File: src/rtl/uart_rx_deser_if.sv
// Byte-level output bus of the UART receive deserializer: valid/ready data
// plus the one-cycle frame-error and overrun status pulses.
interface uart_rx_deser_if;
  logic [7:0] rx_data;
  logic       rx_valid;
  logic       rx_ready;
  logic       frame_err;
  logic       overrun;

  modport master (
    output rx_data,
    output rx_valid,
    output frame_err,
    output overrun,
    input  rx_ready
  );

  modport slave (
    input  rx_data,
    input  rx_valid,
    input  frame_err,
    input  overrun,
    output rx_ready
  );
endinterface

File: src/rtl/uart_rx_deser.sv
// UART 8N1 receive deserializer: synchronises the rx pin, validates start bits,
// samples data at mid-bit and presents each byte on a valid/ready bus.
module uart_rx_deser #(
  parameter int CLK_FREQ = 200000000,
  parameter int BAUD     = 115200
) (
  input  logic            clk,
  input  logic            reset,
  input  logic            uart_rx,
  uart_rx_deser_if.master rx_bus
);

  localparam int DIV   = CLK_FREQ / BAUD;
  localparam int HALF  = DIV / 2;
  localparam int CNT_W = $clog2(DIV);

  localparam logic [CNT_W-1:0] CNT_ZERO = {CNT_W{1'b0}};
  localparam logic [CNT_W-1:0] CNT_ONE  = CNT_W'(1);
  localparam logic [CNT_W-1:0] CNT_LAST = CNT_W'(DIV - 1);
  localparam logic [CNT_W-1:0] CNT_HALF = CNT_W'(HALF - 1);

  generate
    if (DIV < 4) begin : g_div_check
      $error("uart_rx_deser: CLK_FREQ/BAUD must be at least 4");
    end
  endgenerate

  typedef enum logic [2:0] {
    ST_IDLE  = 3'd0,
    ST_START = 3'd1,
    ST_DATA  = 3'd2,
    ST_STOP  = 3'd3,
    ST_BREAK = 3'd4
  } state_t;

  logic             meta_r;
  logic             rxs_r;
  state_t           state_r;
  state_t           state_s;
  logic [CNT_W-1:0] cnt_r;
  logic [CNT_W-1:0] cnt_s;
  logic [2:0]       bit_idx_r;
  logic [2:0]       bit_idx_s;
  logic [7:0]       shift_r;
  logic [7:0]       shift_s;
  logic             byte_done_s;
  logic             stop_err_s;
  logic             handshake_s;

  logic [7:0]       rx_data_r;
  logic             rx_valid_r;
  logic             frame_err_r;
  logic             overrun_r;

  // Two-flop synchroniser; idles high so reset never looks like a start bit.
  always_ff @(posedge clk or negedge reset) begin
    if (!reset) begin
      meta_r <= 1'b1;
      rxs_r  <= 1'b1;
    end else begin
      meta_r <= uart_rx;
      rxs_r  <= meta_r;
    end
  end

  // Receiver state, baud counter, bit index and assembly register.
  always_ff @(posedge clk or negedge reset) begin
    if (!reset) begin
      state_r   <= ST_IDLE;
      cnt_r     <= CNT_ZERO;
      bit_idx_r <= 3'd0;
      shift_r   <= 8'h00;
    end else begin
      state_r   <= state_s;
      cnt_r     <= cnt_s;
      bit_idx_r <= bit_idx_s;
      shift_r   <= shift_s;
    end
  end

  // Next-state logic; the half-bit START wait puts later samples at mid-bit.
  always_comb begin
    state_s     = state_r;
    cnt_s       = cnt_r;
    bit_idx_s   = bit_idx_r;
    shift_s     = shift_r;
    byte_done_s = 1'b0;
    stop_err_s  = 1'b0;
    case (state_r)
      ST_IDLE: begin
        if (!rxs_r) begin
          state_s = ST_START;
          cnt_s   = CNT_ZERO;
        end else begin
          state_s = ST_IDLE;
        end
      end
      ST_START: begin
        if (cnt_r == CNT_HALF) begin
          cnt_s = CNT_ZERO;
          if (rxs_r) begin
            state_s = ST_IDLE;
          end else begin
            state_s   = ST_DATA;
            bit_idx_s = 3'd0;
          end
        end else begin
          cnt_s = cnt_r + CNT_ONE;
        end
      end
      ST_DATA: begin
        if (cnt_r == CNT_LAST) begin
          cnt_s              = CNT_ZERO;
          shift_s[bit_idx_r] = rxs_r;
          bit_idx_s          = bit_idx_r + 3'd1;
          if (bit_idx_r == 3'd7) begin
            state_s = ST_STOP;
          end else begin
            state_s = ST_DATA;
          end
        end else begin
          cnt_s = cnt_r + CNT_ONE;
        end
      end
      ST_STOP: begin
        if (cnt_r == CNT_LAST) begin
          cnt_s = CNT_ZERO;
          if (rxs_r) begin
            byte_done_s = 1'b1;
            state_s     = ST_IDLE;
          end else begin
            stop_err_s = 1'b1;
            state_s    = ST_BREAK;
          end
        end else begin
          cnt_s = cnt_r + CNT_ONE;
        end
      end
      ST_BREAK: begin
        if (rxs_r) begin
          state_s = ST_IDLE;
        end else begin
          state_s = ST_BREAK;
        end
      end
      default: begin
        state_s = ST_IDLE;
        cnt_s   = CNT_ZERO;
      end
    endcase
  end

  assign handshake_s = rx_valid_r && rx_bus.rx_ready;

  // Output holding register; a completing byte may replace one being consumed.
  always_ff @(posedge clk or negedge reset) begin
    if (!reset) begin
      rx_data_r   <= 8'h00;
      rx_valid_r  <= 1'b0;
      frame_err_r <= 1'b0;
      overrun_r   <= 1'b0;
    end else begin
      frame_err_r <= stop_err_s;
      overrun_r   <= 1'b0;
      if (byte_done_s) begin
        if (!rx_valid_r || handshake_s) begin
          rx_data_r  <= shift_r;
          rx_valid_r <= 1'b1;
        end else begin
          overrun_r <= 1'b1;
        end
      end else if (handshake_s) begin
        rx_valid_r <= 1'b0;
      end else begin
        rx_valid_r <= rx_valid_r;
      end
    end
  end

  assign rx_bus.rx_data   = rx_data_r;
  assign rx_bus.rx_valid  = rx_valid_r;
  assign rx_bus.frame_err = frame_err_r;
  assign rx_bus.overrun   = overrun_r;

endmodule
File: src/flat_wrapper.sv
// flat-port wrapper written by rule: the top's interface ports become plain ports
module uart_rx_deser_flat 
#(
  parameter int CLK_FREQ = 200000000,
  parameter int BAUD     = 115200
)
  (clk, reset, uart_rx, rx_bus_rx_data, rx_bus_rx_valid, rx_bus_frame_err, rx_bus_overrun, rx_bus_rx_ready);
  uart_rx_deser_if rx_bus_i ();
  input  logic clk;
  input  logic reset;
  input  logic uart_rx;
  output wire logic [$bits(rx_bus_i.rx_data)-1:0] rx_bus_rx_data;
  output wire logic [$bits(rx_bus_i.rx_valid)-1:0] rx_bus_rx_valid;
  output wire logic [$bits(rx_bus_i.frame_err)-1:0] rx_bus_frame_err;
  output wire logic [$bits(rx_bus_i.overrun)-1:0] rx_bus_overrun;
  input wire logic [$bits(rx_bus_i.rx_ready)-1:0] rx_bus_rx_ready;
  assign rx_bus_rx_data = rx_bus_i.rx_data;
  assign rx_bus_rx_valid = rx_bus_i.rx_valid;
  assign rx_bus_frame_err = rx_bus_i.frame_err;
  assign rx_bus_overrun = rx_bus_i.overrun;
  assign rx_bus_i.rx_ready = rx_bus_rx_ready;
  uart_rx_deser #(.CLK_FREQ(CLK_FREQ), .BAUD(BAUD)) u_core (.clk(clk), .reset(reset), .uart_rx(uart_rx), .rx_bus(rx_bus_i));
endmodule
File: config.mk
export PLATFORM = asap7
export DESIGN_NAME = uart_rx_deser_flat
export DESIGN_NICKNAME = d
export VERILOG_FILES = /design/src/rtl/uart_rx_deser_if.sv /design/src/rtl/uart_rx_deser.sv /design/src/flat_wrapper.sv
export SDC_FILE = /design/constraint.sdc
export NUM_CORES = 1
export LEC_CHECK = 0
export BUFFER_PORTS_ARGS = -buffer_cell BUFx2_ASAP7_75t_R
export CAP_MARGIN = 20
export CORE_ASPECT_RATIO = 0.9
export CORE_MARGIN = 1.2
export CORE_UTILIZATION = 56
export CORNER = TC
export DETAILED_ROUTE_END_ITERATION = 8
export GPL_TIMING_DRIVEN = 0
export PLACE_DENSITY = 0.77
export SYNTH_ARGS = -nofsm -noshare
export SYNTH_HDL_FRONTEND = slang
export SYNTH_SLANG_ARGS = --single-unit
File: constraint.sdc
# times in ps, capacitances in fF
create_clock -name clk -period 350 [get_ports clk]
set_input_delay 0 -clock clk [delete_from_list [all_inputs] [get_ports clk]]
set_output_delay 0 -clock clk [all_outputs]
set_load 1 [all_outputs]
[Word-level counts from Yosys, hierarchy flattened]
Cells that the tools add are included.
Operators by class
  eq/ne operators: 13
  multipliers: 0
  $add $sub $neg: 2
  multiplexer cells: 30
  bitwise logic cells: 1
  magnitude comparators: 2
  div/mod/pow operators: 0
  reductions and logical operators: 14
  shifts and indexed selects: 0
Operators by type and width (count)
  one-hot mux 11 bit (4 select lines): 1
  two-way mux 11 bit: 3
  two-way mux 3 bit: 7
  one-hot mux 3 bit (5 select lines): 1
  two-way mux 1 bit: 14
  adder 11 x 1 -> 11 bit, second input constant: 1
  == test 11 x 10 -> 1 bit, second input constant: 1
  == test 11 bit, second input constant: 1
  bitwise mux 8 bit: 1
  AND reduction 2 bit: 4
  == test 3 x 2 -> 1 bit, second input constant: 2
  == test 3 bit, second input constant: 2
  != test 2 x 1 -> 1 bit, second input constant: 3
  != test 2 bit, second input constant: 3
  one-hot mux 3 bit (2 select lines): 1
  less-than comparator 3 x 4 -> 1 bit, second input constant: 1
  AND reduction 4 bit: 1
  nonzero test 2 bit: 2
  adder 3 x 1 -> 3 bit, second input constant: 1
  demux 1 bit (select 3 bit): 1
  == test 3 x 1 -> 1 bit, second input constant: 1
  greater-or-equal comparator 3 x 1 -> 1 bit, second input constant: 1
  logical NOT 3 bit: 1
  AND reduction 3 bit: 1
  other kinds (6): 7
Word-level totals
  bits in latches: 0
  bits in writable memories: 0
  output and inout bits: 11
  register bits after elaboration: 38
  ROM bits: 0
  bits of input ports: 4
  memories kept: 0

[Depth between registers and ports, before layout]
Gate-level depths: netlist of run 1.
  depth after elaboration: 5
  gate-level depth with buffers: 7
  depth with buffers taken out: 5

[Worst setup path after synthesis of run 1]
No wires, ideal clock.
  kind: register -> register
  from: register u_core.cnt_r[7]
  to: register u_core.cnt_r[1]
  setup slack: 60.4 ps
  data arrival time: 280.9 ps
  path buffers: 1
  data required time: 341.3 ps
  stages on the path, launching flop included: 7
  path through: DFFASRHQNx1 > OR2x2 > OR5x1 > AO32x1 > OR3x1 > BUFx6f > AO32x1
Between the ends
  word-level cells in the longest chain between the ends: 3
  elaborated cells on any way between the ends: 5
  classes of those cells: 2 x eq/ne; 3 x mux
RTL lines
  from (decl): line uart_rx_deser.sv:40  | logic [CNT_W-1:0] cnt_r;
  from (signal assigned): line uart_rx_deser.sv:75  | cnt_r <= cnt_s;
  == test 11 x 10 -> 1 bit / == test 11 bit (equally long branches): line uart_rx_deser.sv:99, uart_rx_deser.sv:112, uart_rx_deser.sv:126
  two-way mux 11 bit, on equally long branches: line uart_rx_deser.sv:99, uart_rx_deser.sv:112, uart_rx_deser.sv:126
  one-hot mux 11 bit (4 select lines) (*): line uart_rx_deser.sv:89  | case (state_r)
Mark *: on every way between the ends. The rest lies on a longest branch, timed or not.
A chain may end at the register's enable or synchronous reset.

[Worst setup path in the final report of run 1]
Same ends and word-level chain as after synthesis.

==> reports/qor.txt, run 1 <==
outcome -> finished, final reports clean
DRC -> 0
sum of negative setup slack -> 0 ps
First DRT Iteration DRCs -> 72
Clock Latency Late Sink -> 53 ps
row cnt -> 24
Std-Cell Core Area -> 48.64 µm²
Yosys top cell by area -> DFFASRHQNx1
count leader, synth -> DFFASRHQNx1
Peak VDD IR -> 1.372 mV
WHS Endpoint -> u_core.rx_bus.rx_valid
top_reg_cell synth -> DFFASRHQNx1
r2r setup slk -> 36 ps
Root Buffer -> BUFx2
FFs w/ async S/R, synth -> 1.000
first-pass GRT wire length -> 844 µm
synthesized cell area -> 29.12 µm²
Avg Cell Area, Syn -> 0.1471 µm²
Worst Hold Depth -> 5
antenna-violating nets left -> 0
crit-path max FO -> 10
routed len/inst -> 1.584 µm
Syn. warnings -> 1
LEAKAGE -> 26.83 nW
final hold viol count -> 0
Seq cells post-synth -> 38
register area -> 14.41 µm²
final period utilization -> 0.8977
synth top area cells -> DFFASRHQNx1, NAND2x1, OA21x2, AND3x1, INVx1
ant diodes -> 0
top cells by count, synth -> DFFASRHQNx1, INVx1, NAND2x1
Final Max Slew Viols -> 0
largest net degree at the start of global routing -> 37
TritonCTS clock tree -> done
PD cells -> 4670 mW/mm²
routed wire length -> 502 µm
Ports -> 15
Reg clk slew, reported paths -> 34 ps
multi-input logic area -> 12.85 µm²
Worst setup SP type -> register
routed vias -> 2042
area delta synth->final -> 19.68%
RSZ-0062 raised after global routing -> no
CTS Buffer Depth -> 2
CP required -> 398 ps
kind of critical path -> register to register
Final Critical Period -> 314.2 ps
Die Span Y -> 9.240 µm
Worst-Margin Slew -> 156.4 ps
number of distinct library cells after synthesis -> 32
hold path startpoint -> rx_bus_rx_ready
Placer Congestion -> 0.5515
Worst R2R Start -> u_core.cnt_r[7]
Reg2Reg Depth -> 6
Clock Skew -> 5.101 ps
Synth top area share -> 0.4947
nets@finish -> 272
CTS Buf Count -> 5
vias in the first global route -> 1848
max_cap viols -> 0
initial core utilization -> 0.5986
Max Freq -> 3.183 GHz
reg2reg end -> u_core.cnt_r[1]
H-tree depth -> 2
Pre-Repair DR Iteration Count -> 2
Hold Slack -> 3.882 ps
die area -> 92.40 µm²
Seq/Total Area, Yosys -> 0.4947
Die X -> 10 µm
Fillers -> 254
Critical Path End Type -> register
Hold WC Path Type -> primary input to register
Worst EP arrival -> 363 ps
grt total ovfl -> 0
GRT Resource Usage Total -> 0.06974
Port Buffers -> 14
clock sinks -> 38
via density per instance -> 6.442
final setup violation count -> 0
Final HPWL DP -> 364.3 µm
share of layout cells above drive strength 1 -> 0.3160
cells after synthesis -> 198
max_slew headroom -> 0.5114
==> power breakdown <==
part,internal [mW],switching [mW]
combinational,0.00250,0.00695
sequential,0.0736,0.000325
clock,0.0388,0.0406
==> cell type report <==
cell class	count	share of cell area
inverters	25	0.03138
multi-input cells	125	0.3686
clock buffers	8	0.02343
plain buffers	9	0.02092
well taps	48	0.04017
flip-flops and latches	38	0.4134
repair buffers	26	0.05439
tie cells	38	0.04770
==> placed cells by master, fill, tap and decap left out, drive strengths merged, types with 7 or more instances in the layout <==
cell / count
AND5: 7
NAND2: 21
OA21: 14
TIEHI: 38
BUF: 43
DFFASRHQN: 38
INV: 25
AND3: 14
AND2: 12
OR4: 8
==> sequential cells by signal (all words and copies together), names as in the netlist, 3 cells and up <==
register	count
u_core.shift_r	8
u_core.bit_idx_r	3
u_core.state_r	3
u_core.cnt_r	11
u_core.rx_bus.rx_data	8
==> metrics by stage <==
| stage | cell area, µm² | std cells | worst slack, ps | utilization | total power, mW |
|---|---|---|---|---|---|
| after global placement | 33.15 | 297 | 45.29 | 0.6817 | 0.08369 |
| after CTS | 34.85 | 317 | 38.26 | 0.7164 | 0.1630 |
| after floorplan | 30.73 | 235 | 60.37 | - | 0.08055 |
| after global routing | 34.85 | 317 | 28.66 | 0.7164 | 0.1674 |
| final | 34.85 | 317 | 35.81 | 0.7164 | 0.1627 |
| after detailed placement | 33.15 | 297 | 43.65 | 0.6817 | 0.08371 |
==> metal layers <==
layer / up-vias / wire length (µm) / global-route usage
M5: 0 / 10 / 0.01985
M2: 1127 / 203 / 0.1677
M6: 0 / 0 / 0
M1: 783 / - / -
M4: 12 / 40 / 0.02021
M7: - / 0 / 0
M3: 120 / 247 / 0.1328
==> repair_timing <==
action                                 in CTS  in global routing
hold buffers                               12                  0
setup buffers                               0                  0
endpoints found under the hold margin      41                  0
gates resized for setup                     0                  0
==> kinds of logic (layout without fill, tap and decap cells) <==
group	Yosys count	after routing	synth area share
compound gates	37	37	0.1482
xor+xnor	4	4	0.02203
buf+inv	34	68	0.06259
flops	38	38	0.4947
other cells	1	38	0.001502
simple gates	84	84	0.2709
==> critical path, stage by stage, from the launching register on <==
cell and delay [ps]:
DFFASRHQNx1 87, OR2x2 34, OR5x1 61, AO32x1 41, OR3x1 31, BUFx6f 22
AO32x1 31
==> how the worst max path moves through the flow <==
stage,endpoint,start,slack [ps]
2_1_floorplan,u_core.cnt_r[1],u_core.cnt_r[7],60
3_3_place_gp,u_core.cnt_r[1],u_core.cnt_r[7],45
3_5_place_dp,u_core.cnt_r[1],u_core.cnt_r[7],44
4_1_cts,u_core.cnt_r[1],u_core.cnt_r[7],38
5_1_grt,u_core.cnt_r[1],u_core.cnt_r[7],29
6_report,u_core.cnt_r[1],u_core.cnt_r[7],36
Power figures use the tool's default switching activity.
==> run 2: changes to the inputs <==
ABC_AREA = 1   (was not set)
CORE_UTILIZATION = 45   (was 56)
PLACE_DENSITY = not set   (was 0.77)
==> run 2 against run 1 <==
Against the previous run: non-clock buffer count is 4 lower; cell count increased by 18%; sequential power is 11% higher; flip-flop and latch count is the same; clock power is 17% lower; combinational power increased by 63%; clock skew is 0.61 ps higher; count of clock-buffer cells in the layout down 3; sequential share of layout area down 5.0 points; largest power group is now registers.
==> reports/qor.txt, run 2 <==
outcome -> finished, final reports clean (unchanged)
Final Critical Period -> 304.6 ps (was 314.2 ps)
number of distinct library cells after synthesis -> 26 (was 32)
row cnt -> 29 (was 24)
TritonCTS clock tree -> done (unchanged)
initial core utilization -> 0.4778 (was 0.5986)
final cell count without fillers -> 374 (was 317)
Yosys top cell by area -> DFFASRHQNx1 (unchanged)
area delta synth->final -> 16.93% (was 19.68%)
max_cap viols -> 0 (unchanged)
sw frac -> 0.3566 (was 0.2941)
Seq/Total Area, Yosys -> 0.4244 (was 0.4947)
crit-path max FO -> 7 (was 10)
top_reg_cell synth -> DFFASRHQNx1 (unchanged)
max FFs per register -> 11 (unchanged)
routed wire length -> 551 µm (was 502 µm)
die area -> 122.9 µm² (was 92.40 µm²)
Fillers -> 421 (was 254)
Reg clk slew, reported paths -> 39 ps (was 34 ps)
synthesized cell area -> 33.94 µm² (was 29.12 µm²)
Ports -> 15 (unchanged)
largest family of logic cells by synthesized area -> simple AND/OR/NAND/NOR gates (unchanged)
Port Buffers -> 14 (unchanged)
Critical Path End Type -> register (unchanged)
grt total ovfl -> 0 (unchanged)
final period utilization -> 0.8704 (was 0.8977)
Peak VDD IR -> 1.563 mV (was 1.372 mV)
Worst EP arrival -> 339 ps (was 363 ps)
nets@finish -> 319 (was 272)
sum of negative setup slack -> 0 ps (unchanged)
Clk pwr share -> 0.404 (was 0.488)
Logic pwr share -> 0.094 (was 0.058)
GRT Resource Usage Total -> 0.05913 (was 0.06974)
PD cells -> 4120 mW/mm² (was 4670 mW/mm²)
Final HPWL DP -> 411.6 µm (was 364.3 µm)
count leader, synth -> INVx1 (was DFFASRHQNx1)
placed insts -> 355 (was 297)
Synth top area share -> 0.4244 (was 0.4947)
Compound-Gate Fraction of Synth Area -> 0.1662 (was 0.1482)
setup slack after layout -> 45.36 ps (was 35.81 ps)
Clock Skew -> 5.715 ps (was 5.101 ps)
XOR/XNOR Fraction of Synth Area -> 0.03308 (was 0.02203)
routed vias -> 2181 (was 2042)
simple logic cell fraction of the synthesized area -> 0.3054 (was 0.2709)
Pint -> 0.1052 mW (was 0.1148 mW)
ant diodes -> 0 (unchanged)
Placer Congestion -> 0.5481 (was 0.5515)
vias in the first global route -> 1963 (was 1848)
Die X -> 11.55 µm (was 10 µm)
final setup violation count -> 0 (unchanged)
largest net degree at the start of global routing -> 37 (unchanged)
DP Area -> 38.27 µm² (was 33.15 µm²)
CTS Buffer Depth -> 2 (unchanged)
cells after synthesis -> 246 (was 198)
sw power -> 0.05831 mW (was 0.04787 mW)
H-tree depth -> 2 (unchanged)
DRC -> 0 (unchanged)
r2r setup slk -> 45 ps (was 36 ps)
Clock Latency Late Sink -> 55 ps (was 53 ps)
most common cell after layout, fill and taps aside -> INVx1 (was BUFx2)
top cells by count, synth -> INVx1, DFFASRHQNx1, NAND2x1 (was DFFASRHQNx1, INVx1, NAND2x1)
Max Freq -> 3.283 GHz (was 3.183 GHz)
Die Span Y -> 10.64 µm (was 9.240 µm)
highest-count cells in the layout ignoring fill and taps -> INVx1, DFFASRHQNx1, TIEHIx1 (was BUFx2, DFFASRHQNx1, TIEHIx1)
Syn. warnings -> 1 (unchanged)
Sequential Power Share -> 0.502 (was 0.454)
synth top area cells -> DFFASRHQNx1, OAI21x1, NAND2x1, NOR2x1, INVx1 (was DFFASRHQNx1, NAND2x1, OA21x2, AND3x1, INVx1)
DP Worst Slack -> 47.76 ps (was 43.65 ps)
RSZ-0062 raised after global routing -> no (unchanged)
max_slew headroom -> 0.5054 (was 0.5114)
clock sinks -> 38 (unchanged)
Worst setup SP type -> register (unchanged)
First DRT Iteration DRCs -> 42 (was 72)
Final Max Slew Viols -> 0 (unchanged)
Root Buffer -> BUFx2 (unchanged)
LEAKAGE -> 27.92 nW (was 26.83 nW)
adder-cell area share of the yosys netlist -> 0 (unchanged)
antenna-violating nets left -> 0 (unchanged)
Avg Cell Area, Syn -> 0.1380 µm² (was 0.1471 µm²)
first-pass GRT wire length -> 934 µm (was 844 µm)
FFs w/ async S/R, synth -> 1.000 (unchanged)
largest register by flop count -> u_core.cnt_r (unchanged)
routed len/inst -> 1.473 µm (was 1.584 µm)
final hold viol count -> 0 (unchanged)
Hold WC Path Type -> primary input to register (unchanged)
CP required -> 385 ps (was 398 ps)
kind of critical path -> register to register (unchanged)
Std-Cell Core Area -> 71.03 µm² (was 48.64 µm²)
Pre-Repair DR Iteration Count -> 4 (was 2)
share of layout cells above drive strength 1 -> 0.2057 (was 0.3160)
Worst-Margin Slew -> 158.3 ps (was 156.4 ps)
CTS Buf Count -> 5 (unchanged)
via density per instance -> 5.832 (was 6.442)
Seq cells post-synth -> 38 (unchanged)
Design Area, Final -> 39.69 µm² (was 34.85 µm²)
==> run 2: power by group through the flow <==
stage	Clock [mW]	Sequential (mW)	Combinational, mW
after floorplan	0	0.0851	0.00825
after global placement	0	0.0852	0.0134
after detailed placement	0	0.0852	0.0134
after CTS	0.0679	0.0821	0.0154
after global routing	0.0709	0.0822	0.0167
final	0.0660	0.0821	0.0154
==> run 2: critical path: stages (launching register included) <==
cell	delay [ps]
DFFASRHQNx1	88
AND2x2	37
AND2x2	23
NAND2x2	12
INVx1	11
AOI21x1	47
NOR3x2	45
NOR2x1	18
==> run 2: final cells by class <==
type / instances / area [µm²] / area share
repair buffers: 25 / 1.823 / 0.04592
tie cells: 38 / 1.662 / 0.04188
inverters: 39 / 1.706 / 0.04298
plain buffers: 6 / 0.6561 / 0.01653
multi-input cells: 162 / 17.13 / 0.4317
flip-flops and latches: 38 / 14.41 / 0.3630
well taps: 58 / 1.691 / 0.04262
clock buffers: 5 / 0.3645 / 0.009184
clock inverters: 3 / 0.2479 / 0.006245
==> run 2: through the flow <==
| step | total power, mW | hold WS (ps) | util |
|---|---|---|---|
| final | 0.1635 | 4.739 | 0.5587 |
| after global routing | 0.1697 | 2.025 | 0.5587 |
| after CTS | 0.1654 | 3.940 | 0.5587 |
| after detailed placement | 0.09857 | 5.757 | 0.5388 |
| after global placement | 0.09857 | 5.566 | 0.5388 |
| after floorplan | 0.09337 | -26.67 | - |
==> run 2: cell families (layout without fill, tap and decap cells) <==
logic type / count (synthesis) / after routing
buf+inv: 45 / 78
simple gates: 103 / 103
other cells: 1 / 38
compound gates: 52 / 52
xor+xnor: 7 / 7
flops: 38 / 38
==> run 2: repair_timing <==
action                    4_1_cts  5_1_grt
hold buffers                   11        0
hold endpoints to repair       47        0
setup buffers                   0        0
gates resized for setup         0        0
==> run 2: routing by layer <==
metal	GRT usage	part of all wire	routed length [µm]
M6	0	0	0
M4	0.01859	0.067	37
M3	0.1051	0.44	245
M5	0.01366	0.015	8
M7	0	0	0
M2	0.1522	0.47	259
==> run 2: worst paths after layout <==
kind                                         to             from  cells after the start
max in group asynchronous       u_core.cnt_r[9]            reset                      6
worst max register to register  u_core.cnt_r[4]  u_core.cnt_r[3]                      7
worst max-delay path            u_core.cnt_r[4]  u_core.cnt_r[3]                      7
worst min-delay path              u_core.meta_r          uart_rx                      5
worst min register to register     u_core.rxs_r    u_core.meta_r                      1
min in group asynchronous          u_core.rxs_r            reset                      6
